--- src/rtl/ex_operand_stage.sv ---
// ID/EX pipeline register feeding the ALU. Operands are resolved through two-level
// forwarding when captured, and register-sourced operands are re-patched while stalled.
module ex_operand_stage #(
  parameter int WIDTH = 32,
  parameter int RAW   = 5
) (
  input  logic             clk,
  input  logic             rst_n,
  input  logic             stall,
  input  logic             flush,
  input  logic             in_valid,
  input  logic [3:0]       in_op,
  input  logic [RAW-1:0]   in_rs_addr,
  input  logic [RAW-1:0]   in_rt_addr,
  input  logic [RAW-1:0]   in_rd_addr,
  input  logic [WIDTH-1:0] in_rs_data,
  input  logic [WIDTH-1:0] in_rt_data,
  input  logic [15:0]      in_imm,
  input  logic             in_imm_sext,
  input  logic             in_use_imm,
  input  logic [4:0]       in_shamt,
  input  logic             in_use_shamt,
  input  logic             in_we,
  input  logic             fwd1_we,
  input  logic [RAW-1:0]   fwd1_rd,
  input  logic [WIDTH-1:0] fwd1_data,
  input  logic             fwd2_we,
  input  logic [RAW-1:0]   fwd2_rd,
  input  logic [WIDTH-1:0] fwd2_data,
  output logic [3:0]       alu_op,
  output logic [WIDTH-1:0] alu_a,
  output logic [WIDTH-1:0] alu_b,
  output logic [RAW-1:0]   ex_rd,
  output logic             ex_we,
  output logic             ex_valid
);

  logic [3:0]       op_q,        op_d;
  logic [WIDTH-1:0] a_q,         a_d;
  logic [WIDTH-1:0] b_q,         b_d;
  logic [RAW-1:0]   rd_q,        rd_d;
  logic             we_q,        we_d;
  logic             valid_q,     valid_d;
  logic [RAW-1:0]   rs_addr_q,   rs_addr_d;
  logic [RAW-1:0]   rt_addr_q,   rt_addr_d;
  logic             use_shamt_q, use_shamt_d;
  logic             use_imm_q,   use_imm_d;

  logic [WIDTH-1:0] imm_ext;
  logic [WIDTH-1:0] shamt_ext;

  // Newest matching in-flight result for a nonzero register, else the fallback value.
  function automatic logic [WIDTH-1:0] forward(input logic [RAW-1:0]   addr,
                                               input logic [WIDTH-1:0] fallback);
    if (addr == '0)                      forward = fallback;
    else if (fwd1_we && fwd1_rd == addr) forward = fwd1_data;
    else if (fwd2_we && fwd2_rd == addr) forward = fwd2_data;
    else                                 forward = fallback;
  endfunction

  function automatic logic [WIDTH-1:0] resolve(input logic [RAW-1:0]   addr,
                                               input logic [WIDTH-1:0] rf_data);
    resolve = (addr == '0) ? '0 : forward(addr, rf_data);
  endfunction

  assign imm_ext   = in_imm_sext ? {{(WIDTH-16){in_imm[15]}}, in_imm}
                                 : {{(WIDTH-16){1'b0}}, in_imm};
  assign shamt_ext = {{(WIDTH-5){1'b0}}, in_shamt};

  always_comb begin
    // NOTE: every next-state signal gets a default first so no path can infer a latch.
    op_d        = op_q;
    a_d         = a_q;
    b_d         = b_q;
    rd_d        = rd_q;
    we_d        = we_q;
    valid_d     = valid_q;
    rs_addr_d   = rs_addr_q;
    rt_addr_d   = rt_addr_q;
    use_shamt_d = use_shamt_q;
    use_imm_d   = use_imm_q;

    if (flush || (!stall && !in_valid)) begin
      // Bubbles also drop their source addresses so a later stall never patches them.
      op_d        = '0;
      a_d         = '0;
      b_d         = '0;
      rd_d        = '0;
      we_d        = 1'b0;
      valid_d     = 1'b0;
      rs_addr_d   = '0;
      rt_addr_d   = '0;
      use_shamt_d = 1'b0;
      use_imm_d   = 1'b0;
    end else if (stall) begin
      if (!use_shamt_q) a_d = forward(rs_addr_q, a_q);
      if (!use_imm_q)   b_d = forward(rt_addr_q, b_q);
    end else begin
      op_d        = in_op;
      a_d         = in_use_shamt ? shamt_ext : resolve(in_rs_addr, in_rs_data);
      b_d         = in_use_imm   ? imm_ext   : resolve(in_rt_addr, in_rt_data);
      rd_d        = in_rd_addr;
      we_d        = in_we;
      valid_d     = 1'b1;
      rs_addr_d   = in_rs_addr;
      rt_addr_d   = in_rt_addr;
      use_shamt_d = in_use_shamt;
      use_imm_d   = in_use_imm;
    end
  end

  // NOTE: state registers use non-blocking assignments so every flop samples pre-edge values.
  always_ff @(posedge clk) begin
    if (!rst_n) begin
      op_q        <= '0;
      a_q         <= '0;
      b_q         <= '0;
      rd_q        <= '0;
      we_q        <= 1'b0;
      valid_q     <= 1'b0;
      rs_addr_q   <= '0;
      rt_addr_q   <= '0;
      use_shamt_q <= 1'b0;
      use_imm_q   <= 1'b0;
    end else begin
      op_q        <= op_d;
      a_q         <= a_d;
      b_q         <= b_d;
      rd_q        <= rd_d;
      we_q        <= we_d;
      valid_q     <= valid_d;
      rs_addr_q   <= rs_addr_d;
      rt_addr_q   <= rt_addr_d;
      use_shamt_q <= use_shamt_d;
      use_imm_q   <= use_imm_d;
    end
  end

  assign alu_op   = op_q;
  assign alu_a    = a_q;
  assign alu_b    = b_q;
  assign ex_rd    = rd_q;
  assign ex_we    = we_q;
  assign ex_valid = valid_q;

endmodule

--- config.mk ---
export PLATFORM = ihp-sg13g2
export DESIGN_NAME = ex_operand_stage
export DESIGN_NICKNAME = d
export VERILOG_FILES = /design/src/rtl/ex_operand_stage.sv
export SDC_FILE = /design/constraint.sdc
export NUM_CORES = 1
export LEC_CHECK = 0
export ABC_AREA = 1
export BUFFER_PORTS_ARGS = -buffer_cell sg13g2_buf_2
export CORE_ASPECT_RATIO = 0.6
export CORE_MARGIN = 18
export CORE_UTILIZATION = 40
export CTS_CLUSTER_DIAMETER = 30
export DETAILED_ROUTE_END_ITERATION = 7
export PLACE_DENSITY = 0.71
export SETUP_SLACK_MARGIN = 0.15
export SLEW_MARGIN = 15
export SYNTH_ARGS = -nofsm -noshare
export SYNTH_HDL_FRONTEND = slang
export SYNTH_SLANG_ARGS = --single-unit
--- constraint.sdc ---
create_clock -name clk -period 1.1 [get_ports clk]
set_input_delay 0.22 -clock clk [delete_from_list [all_inputs] [get_ports clk]]
set_output_delay 0.22 -clock clk [all_outputs]
set_load 0.1 [all_outputs]
==> results of run 1 <==
==> area by class of cell <==
cell class | instances | area (µm²)
Fill cell | 1918 | 13100
Multi-Input combinational cell | 958 | 8620
Timing Repair Buffer | 538 | 6620
Sequential cell | 87 | 4280
Clock buffer | 17 | 749
Tie cell | 87 | 631
Inverter | 96 | 541
Clock inverter | 9 | 49.0
==> metal layers <==
metal / vias up / track usage (%) / routed length [µm]
Metal3: 449 / 22.2 / 23700
Metal1: 5124 / - / -
Metal5: - / 0.0823 / 175
Metal4: 10 / 1.19 / 3290
Metal2: 4611 / 28.9 / 23400
==> flip-flops by register name, indices dropped and copies added (netlist names) <==
| register | flops |
|---|---|
| alu_op | 4 |
| use_shamt_q | 1 |
| ex_valid | 1 |
| ex_we | 1 |
| alu_a | 32 |
| alu_b | 32 |
| ex_rd | 5 |
| rt_addr_q | 5 |
| rs_addr_q | 5 |
| use_imm_q | 1 |
==> worst min-delay path: cells and delay by family <==
| family | cells | cell delay (ns) |
|---|---|---|
| buffers and inverters | 1 | 0.06 |
| AOI/OAI and AO/OA | 1 | 0.05 |
| and+or+nand+nor | 1 | 0.03 |
==> through the flow <==
step	TNS, ns	instance area, µm²	hold WS [ns]	std cells	power, W
global route	-21.35	21500	0.0731	1792	0.0104
finish	-16.52	21500	0.0947	1792	0.0100
CTS	-13.97	20700	0.0660	1783	0.00993
floorplan	-1.53	15000	0.289	1332	0.00562
global placement	-20.09	18900	0.284	1740	0.00647
detailed placement	-22.33	18900	0.286	1740	0.00650
==> placed cells by master, fill, tap and decap left out, drive strengths merged <==
master,instances
nor3,8
a22oi,1
nor4,2
nand3,84
dfrbpq,87
nand4,5
nand2b,37
o21ai,96
xor2,7
nor2,143
and2,1
nand2,296
buf,555
nor2b,2
inv,105
tiehi,87
a21oi,235
xnor2,9
nand3b,32
==> cells in the mapped netlist (all sizes together) <==
master and n:
nand2 296, a21oi 235, nor2 143, buf 104
inv 96, o21ai 96, dfrbpq 87, nand3 84
nand2b 37, nand3b 32, xnor2 9, nor3 8
xor2 7, nand4 5, nor2b 2, nor4 2
a22oi 1, and2 1, tiehi 1
==> cells by family after synthesis <==
kind of cell / count (synthesis) / synth area share (%)
compound gates: 332 / 21.6
xor+xnor: 16 / 1.66
buf+inv: 200 / 11.3
flops: 87 / 30.5
other cells: 1 / 0.0519
simple gates: 610 / 34.9
==> where the power goes <==
part           total [W]  switching [W]  internal (W)
combinational    0.00229        0.00137      0.000912
clock            0.00328        0.00108       0.00220
sequential       0.00447      0.0000521       0.00442
total             0.0100        0.00250       0.00753
==> worst max path at each step <==
stage                  from   endpoint  slack (ns)  cells after the start
2_1_floorplan    fwd1_rd[3]  alu_a[20]       -0.06                     13
3_3_place_gp     fwd2_rd[1]  alu_b[22]       -0.39                     13
3_5_place_dp     fwd2_rd[2]  alu_b[22]       -0.44                     13
4_1_cts        rs_addr_q[3]  alu_a[22]       -0.28                     13
5_1_grt        rs_addr_q[3]  alu_a[22]       -0.40                     13
6_report       rs_addr_q[2]  alu_a[22]       -0.31                     12
==> repair_timing <==
| item | 4_1_cts | 5_1_grt |
|---|---|---|
| resized for setup | 147 | 108 |
| pin swaps | 24 | 54 |
| setup endpoints to repair | 126 | 90 |
| endpoints found under the hold margin | 0 | 0 |
| setup buffers | 17 | 9 |
==> results_dict.tcl, run 1 <==
set metrics [dict create \
    run_status "finished with violations" \
    violations "max-fanout violations, negative setup slack" \
    hold_depth 3 \
    hold_viol 0 \
    r2r_end "alu_a[22]" \
    drtIter0Drc 733 \
    synthesis.area_um2 14000 \
    cp_top_family "simple AND/OR/NAND/NOR gates" \
    cts_root_buf "buf_8" \
    dp.final_hpwl_um 41900 \
    slew_headroom_pct 91.5 \
    grt_max_degree 17 \
    drv_fanout 1 \
    via_per_inst 5.69 \
    row_count 38 \
    yosys_warnings 1 \
    period_needed_ns 1.41 \
    antenna_found_initial 0 \
    gr-total-overflow 0 \
    fp.coreArea_um2 34600 \
    ys_seq_elements 87 \
    cts.sinks 87 \
    drc_errors 0 \
    drt-total-wl_um 50600 \
    synth_top_area_share_pct 30.5 \
    place_ws_ns -0.441 \
    hold_path_class "in -> reg" \
    wl_per_cell_um 28.2 \
    whs_endpoint "ex_rd[1]" \
    tightest_slew_ns 0.214 \
    clock_path_buffers 2 \
    taps 0 \
    peakVddDrop_mv 23.5 \
    cts_tree "done" \
    gp_congestion 0.584 \
    die_height_um 181 \
    die_w_um 277 \
    p_leak_nw 988 \
    ff2ff_setup_slack_ns -0.31 \
    cp_slowest_stage_delay_ns 0.20 \
    grt_usage_pct 12.9 \
    cts-hold-fix-buffers 0 \
    boundaryPins 264 \
    path_cells "buf_1 > o21ai_1 > a21oi_1 > nand3_1 > buf_4 > nand2_1 > nand2_2 > nand2_2 > buf_8 > buf_16 > o21ai_1 > nor2_2" \
    grt_pass1_wl_um 73300 \
    powerDensity_nw_per_um2 467 \
    yosysTopAreaCell "dfrbpq_1" \
    reg2reg_depth 12 \
    vias 10200 \
    fin_nets 1974 \
    clkSlewWorstSetupHoldPaths_ns 0.03 \
    period_share_pct 129 \
    start_util_pct 40.4 \
    grt_pass1_vias 10100 \
    drt_pre_antenna_iters 5 \
    start_kind "flip-flop" \
    crit_path_end_kind "flip-flop" \
    yosys-top-cells-area "dfrbpq_1, a21oi_1, nand2_1" \
    areaGrowthSynthToFinish_pct 53.7 \
    crit_slowest_cell "dfrbpq_2" \
    drv_cap 0 \
    critPathBufInv 4 \
    critical_path_class "reg -> reg" \
    drive_above_1_share_pct 30.6 \
    h-tree-depth 4 \
    drt.antenna.violating_nets 0 \
    max_freq_ghz 0.707 \
    clock_skew_ns 0.00532 \
    clk_latency_ns 0.30 \
    setup_viol 64 \
    crit_fanout 7 \
    required_ns 1.28 \
    diodes 0 \
    worst-endpoint-arrival_ns 1.59 \
    slew_viol_final 0 \
    r2r_start "rs_addr_q[2]" \
    dieArea_um2 50100 \
    rsz0062_at_grt "yes" \
    setup_ws_ns -0.315 \
    final_util_pct 62.1 \
    cts_buffers 17 \
    ys_seq_area_share_pct 30.5 \
    hold_start "in_rd_addr[1]" \
    syn_area_per_cell_um2 11.2 \
    synth_cell_types 25 \
    portBuffers 263 \
    syn_inst 1246 \
]
Power figures use the tool's default switching activity.
==> run 2: changes to the inputs <==
--- a/config.mk
+++ b/config.mk
@@ -5,7 +5,6 @@
 export SDC_FILE = /design/constraint.sdc
 export NUM_CORES = 1
 export LEC_CHECK = 0
-export ABC_AREA = 1
 export BUFFER_PORTS_ARGS = -buffer_cell sg13g2_buf_2
 export CORE_ASPECT_RATIO = 0.6
 export CORE_MARGIN = 18
==> results_dict.tcl, run 2 <==
set metrics [dict create \
    synthesis.area_um2 14200 \
    critical_path_class "reg -> reg" \
    power_switching_share_pct 25.1 \
    hold_viol 0 \
    synth_top_area_share_pct 30.0 \
    vias 10700 \
    fin_hold_ws_ns 0.107 \
    die_w_um 279 \
    power.internal_w 0.00768 \
    pwr-share-comb_pct 23.1 \
    dp.final_hpwl_um 44500 \
    final_common_cell "buf_2" \
    yosys_most_used_dff "dfrbpq_1" \
    clkSlewWorstSetupHoldPaths_ns 0.03 \
    max_freq_ghz 0.675 \
    start_util_pct 40.7 \
    run_status "finished with violations" \
    drv_cap 0 \
    tightest_slew_ns 0.226 \
    seqPwrFrac_pct 43.6 \
    drive_above_1_share_pct 30.5 \
    yosys-top-cells-area "dfrbpq_1, o21ai_1, nand3_1" \
    clock_path_buffers 2 \
    synth_most_common_cell "o21ai_1" \
    synth_cell_types 30 \
    ff2ff_setup_slack_ns -0.38 \
    slew_viol_final 0 \
    grt_pass1_vias 10500 \
    diodes 0 \
    antenna_found_initial 0 \
    dieArea_um2 50800 \
    grt_max_degree 17 \
    synth_common_cells "o21ai_1, nand3_1, a21oi_1, dfrbpq_1, nand4_1" \
    setup_viol 64 \
    yosys_warnings 1 \
    gr-total-overflow 0 \
    p_leak_nw 1020 \
    fp.coreArea_um2 34900 \
    setup_ws_ns -0.381 \
    yosysTopAreaCell "dfrbpq_1" \
    grt_pass1_wl_um 79000 \
    reg2reg_depth 10 \
    tns_ns -18.86 \
    cts-hold-fix-buffers 0 \
    portBuffers 263 \
    power_w 0.0103 \
    start_kind "flip-flop" \
    clk_latency_ns 0.31 \
    row_count 38 \
    worst-endpoint-arrival_ns 1.66 \
    die_height_um 182 \
    period_needed_ns 1.48 \
    peakVddDrop_mv 9.35 \
    drt.antenna.violating_nets 0 \
    ys_seq_area_share_pct 30.0 \
    areaGrowthSynthToFinish_pct 53.6 \
    syn_area_per_cell_um2 13.3 \
    fin_nets 1777 \
    drt-total-wl_um 54400 \
    r2r_start "rt_addr_q[1]" \
    required_ns 1.28 \
    via_per_inst 6.67 \
    taps 0 \
    drv_fanout 1 \
    drtIter0Drc 953 \
    grt_usage_pct 13.6 \
    powerDensity_nw_per_um2 470 \
    boundaryPins 264 \
    clock_skew_ns 0.00651 \
    rsz0062_at_grt "yes" \
    period_share_pct 135 \
    crit_fanout 8 \
    h-tree-depth 4 \
    layout_common_cells "buf_2, o21ai_1, nand3_1, buf_8, buf_1" \
    drt_pre_antenna_iters 5 \
    hold_path_class "in -> reg" \
    cts_buffers 17 \
    hold_start "in_rd_addr[0]" \
    slew_headroom_pct 91.0 \
    cts.sinks 87 \
    cts_tree "done" \
    place_inst 1547 \
    clkPwrFrac_pct 33.3 \
    crit_path_end_kind "flip-flop" \
    gp_congestion 0.574 \
    place_ws_ns -0.522 \
    hold_depth 3 \
    violations "max-fanout violations, negative setup slack" \
    syn_inst 1070 \
    drc_errors 0 \
    switchingPower_w 0.00257 \
    crit_start "rt_addr_q[1]" \
    wl_per_cell_um 34.0 \
    ys_seq_elements 87 \
    cts_root_buf "buf_8" \
    finalNonFillerCells 1601 \
]
run 2: cell count changes in the layout (fill, tap and decap cells not counted), sizes merged, moves of 29 or more:
| cell | delta |
|---|---|
| nand2 | -261 |
| o21ai | +138 |
| a21oi | -134 |
| nor2 | -118 |
| nand3 | +79 |
| nand4 | +67 |
| a221oi | +58 |
| inv | -58 |
| nand2b | -35 |
| nand3b | -32 |
| mux2 | +29 |
run 2: what timing repair did:
| action | in CTS | in global routing |
|---|---|---|
| endpoints found under the setup margin | 128 | 109 |
| pin swaps | 65 | 53 |
| setup buffers | 9 | 13 |
| resized for setup | 97 | 70 |
| gates cloned | 0 | 0 |
run 2: final timing paths:
| kind | endpoint |
|---|---|
| worst max-delay path | alu_b[24] |
| worst min-delay path | ex_rd[0] |
| worst max register to register | alu_b[24] |
| worst min register to register | alu_b[21] |
run 2: per-stage QoR:
stage	instance area, µm²	utilization, %
CTS	21100	60.5
global placement	19500	55.9
finish	21800	62.5
detailed placement	19500	55.9
global route	21800	62.5
floorplan	14900	-
run 2: area by class of cell:
cell class | count | area (µm²)
clock buffer | 23 | 793
clock inverter | 9 | 49.0
fill | 1831 | 13100
inverter | 38 | 207
multi-input combinational | 804 | 8250
sequential | 87 | 4280
tie | 87 | 631
timing repair buffer | 553 | 7610
run 2: power by group through the flow:
stage / combinational, W / clock [W] / sequential (W)
finish: 0.00237 / 0.00341 / 0.00447
global route: 0.00250 / 0.00358 / 0.00447
CTS: 0.00224 / 0.00344 / 0.00446
detailed placement: 0.00216 / 0 / 0.00449
global placement: 0.00213 / 0 / 0.00449
floorplan: 0.000818 / 0 / 0.00478
run 2: critical path: stages, from the launching register on:
cell and delay [ns]:
dfrbpq_2 0.20, xor2_1 0.12, buf_1 0.09, buf_1 0.06
or4_1 0.23, buf_8 0.11, buf_8 0.09, o21ai_1 0.12
a221oi_1 0.11, o21ai_1 0.13, o21ai_1 0.10
run 2: kinds of logic after synthesis:
family / after synthesis / synth area share (%)
buffers and inverters: 178 / 12.1
muxes: 29 / 3.70
and+or+nand+nor: 340 / 22.6
AOI/OAI and AO/OA: 395 / 27.5
DFF: 87 / 30.0
other: 1 / 0.0511
xor gates and xnor gates: 40 / 4.09
run 2: layer usage:
metal   track usage (%)  wire [µm]  vias to the layer above
Metal5            0.327        547                        -
Metal4             1.26       4620                       40
Metal3             22.9      24900                      752
Metal2             30.9      24300                     4890
Metal1                -          -                     4992
==> run 3: changes to the inputs <==
--- a/config.mk
+++ b/config.mk
@@ -8,10 +8,10 @@
 export BUFFER_PORTS_ARGS = -buffer_cell sg13g2_buf_2
 export CORE_ASPECT_RATIO = 0.6
 export CORE_MARGIN = 18
-export CORE_UTILIZATION = 40
+export CORE_UTILIZATION = 48
 export CTS_CLUSTER_DIAMETER = 30
 export DETAILED_ROUTE_END_ITERATION = 7
-export PLACE_DENSITY = 0.71
+export PLACE_DENSITY = 0.82
 export SETUP_SLACK_MARGIN = 0.15
 export SLEW_MARGIN = 15
 export SYNTH_ARGS = -nofsm -noshare
==> results_dict.tcl, run 3 (synthesized netlist as in run 2, its figures left out) <==
set metrics [dict create \
    run_status "finished with violations" \
    violations "max-fanout violations, negative setup slack" \
    place_ws_ns -0.455 \
    pwr-share-comb_pct 22.9 \
    max_freq_ghz 0.630 \
    h-tree-depth 4 \
    drtIter0Drc 1204 \
    clkSlewWorstSetupHoldPaths_ns 0.03 \
    start_util_pct 48.4 \
    drive_above_1_share_pct 29.6 \
    wl_per_cell_um 34.8 \
    die_w_um 258 \
    die_height_um 169 \
    tightest_slew_ns 0.254 \
    metal3_length_um 24400 \
    fin_nets 1793 \
    drc_errors 0 \
    metal4RoutedLength_um 7860 \
    dieArea_um2 43700 \
    clock_path_buffers 2 \
    layout_common_cells "buf_2, o21ai_1, nand3_1, buf_1, a21oi_1" \
    final_common_cell "buf_2" \
    required_ns 1.26 \
    dp.final_hpwl_um 42600 \
    critical_path_class "reg -> reg" \
    boundaryPins 264 \
    worst-endpoint-arrival_ns 1.75 \
    cts_root_buf "buf_8" \
    start_kind "flip-flop" \
    gp_congestion 0.588 \
    slew_headroom_pct 89.9 \
    row_count 35 \
    grt_pass1_wl_um 80300 \
    hold_viol 0 \
    cts_buffers 17 \
    slew_viol_final 0 \
    seqPwrFrac_pct 43.4 \
    ff_latch_area_um2 4280 \
    drt.antenna.violating_nets 0 \
    grt_pass1_vias 10700 \
    drv_cap 0 \
    via_per_inst 7.01 \
    clk_latency_ns 0.31 \
    multiInputGateArea_um2 8260 \
    p_leak_nw 712 \
    hold_path_class "in -> reg" \
    finalNonFillerCells 1617 \
    diodes 0 \
    setup_ws_ns -0.488 \
    crit_fanout 7 \
    wl_metal2_um 23600 \
    vias 11300 \
    fill_cells 1255 \
    rsz0062_at_grt "yes" \
    power_switching_share_pct 25.8 \
    powerDensity_nw_per_um2 479 \
    grt_usage_pct 16.1 \
    period_needed_ns 1.59 \
    peakVddDrop_mv 15.2 \
    clock_skew_ns 0.0101 \
    antenna_found_initial 0 \
    portBuffers 263 \
    crit_path_end_kind "flip-flop" \
    period_share_pct 144 \
    cts-hold-fix-buffers 0 \
    place_inst 1556 \
    setup_viol 64 \
    fp.coreArea_um2 29300 \
    power.internal_w 0.00762 \
    drt_pre_antenna_iters 5 \
    gr-total-overflow 0 \
    drv_fanout 1 \
    grt_max_degree 17 \
    drt-total-wl_um 56200 \
    areaGrowthSynthToFinish_pct 51.0 \
    taps 0 \
    switchingPower_w 0.00265 \
    cts.sinks 87 \
    clkPwrFrac_pct 33.6 \
    cts_tree "done" \
]
-- run 3: cell count changes in the layout (fill, tap and decap cells not counted), sizes merged --
cell  delta
buf     +16
-- run 3: area by class of cell --
class,instances,share of cell area [%]
multi-input combinational,804,38.5
timing repair buffer,569,33.8
sequential,87,19.9
clock buffer,23,3.69
tie,87,2.94
inverter,38,0.964
clock inverter,9,0.228
-- run 3: what timing repair did --
| action | CTS | global route |
|---|---|---|
| pin swaps | 49 | 63 |
| setup endpoints to repair | 113 | 113 |
| endpoints found under the hold margin | 0 | 0 |
| gates resized for setup | 93 | 68 |
| setup buffers | 16 | 13 |
-- run 3: metrics by stage --
step	power [W]	instance area [µm²]	hold slack [ns]	setup TNS (ns)	util, %
floorplan	0.00559	14900	0.335	-7.41	-
global placement	0.00654	19200	0.284	-22.51	65.6
detailed placement	0.00659	19200	0.283	-25.25	65.6
CTS	0.0101	20900	0.0690	-16.73	71.2
global route	0.0105	21500	0.0876	-26.24	73.1
finish	0.0103	21500	0.106	-22.52	73.1
-- run 3: power groups by stage --
stage | clock network [W] | registers, W | logic, W
floorplan | 0 | 0.00478 | 0.000818
global route | 0.00360 | 0.00447 | 0.00247
finish | 0.00345 | 0.00446 | 0.00236
global placement | 0 | 0.00449 | 0.00205
detailed placement | 0 | 0.00449 | 0.00210
CTS | 0.00346 | 0.00445 | 0.00219
-- run 3: final timing paths --
kind	startpoint	end	slack [ns]	cells after the start
setup reg to reg	rt_addr_q[4]	alu_b[24]	-0.49	10
setup / recovery	rt_addr_q[4]	alu_b[24]	-0.49	10
hold / removal	in_rd_addr[0]	ex_rd[0]	0.11	3
hold reg to reg	alu_b[22]	alu_b[22]	0.29	2
-- run 3: critical path: stages, from the launching register on --
cell      delay [ns]
dfrbpq_2        0.21
xor2_1          0.13
nor4_2          0.18
buf_2           0.13
buf_2           0.09
nand2_2         0.07
buf_4           0.09
buf_8           0.08
a221oi_1        0.21
o21ai_1         0.13
o21ai_1         0.13
-- run 3: routing by layer --
layer / global-route usage (%) / part of all wire (%)
Metal3: 25.8 / 43
Metal5: 0.104 / 0.62
Metal4: 3.05 / 14
Metal2: 37.1 / 42
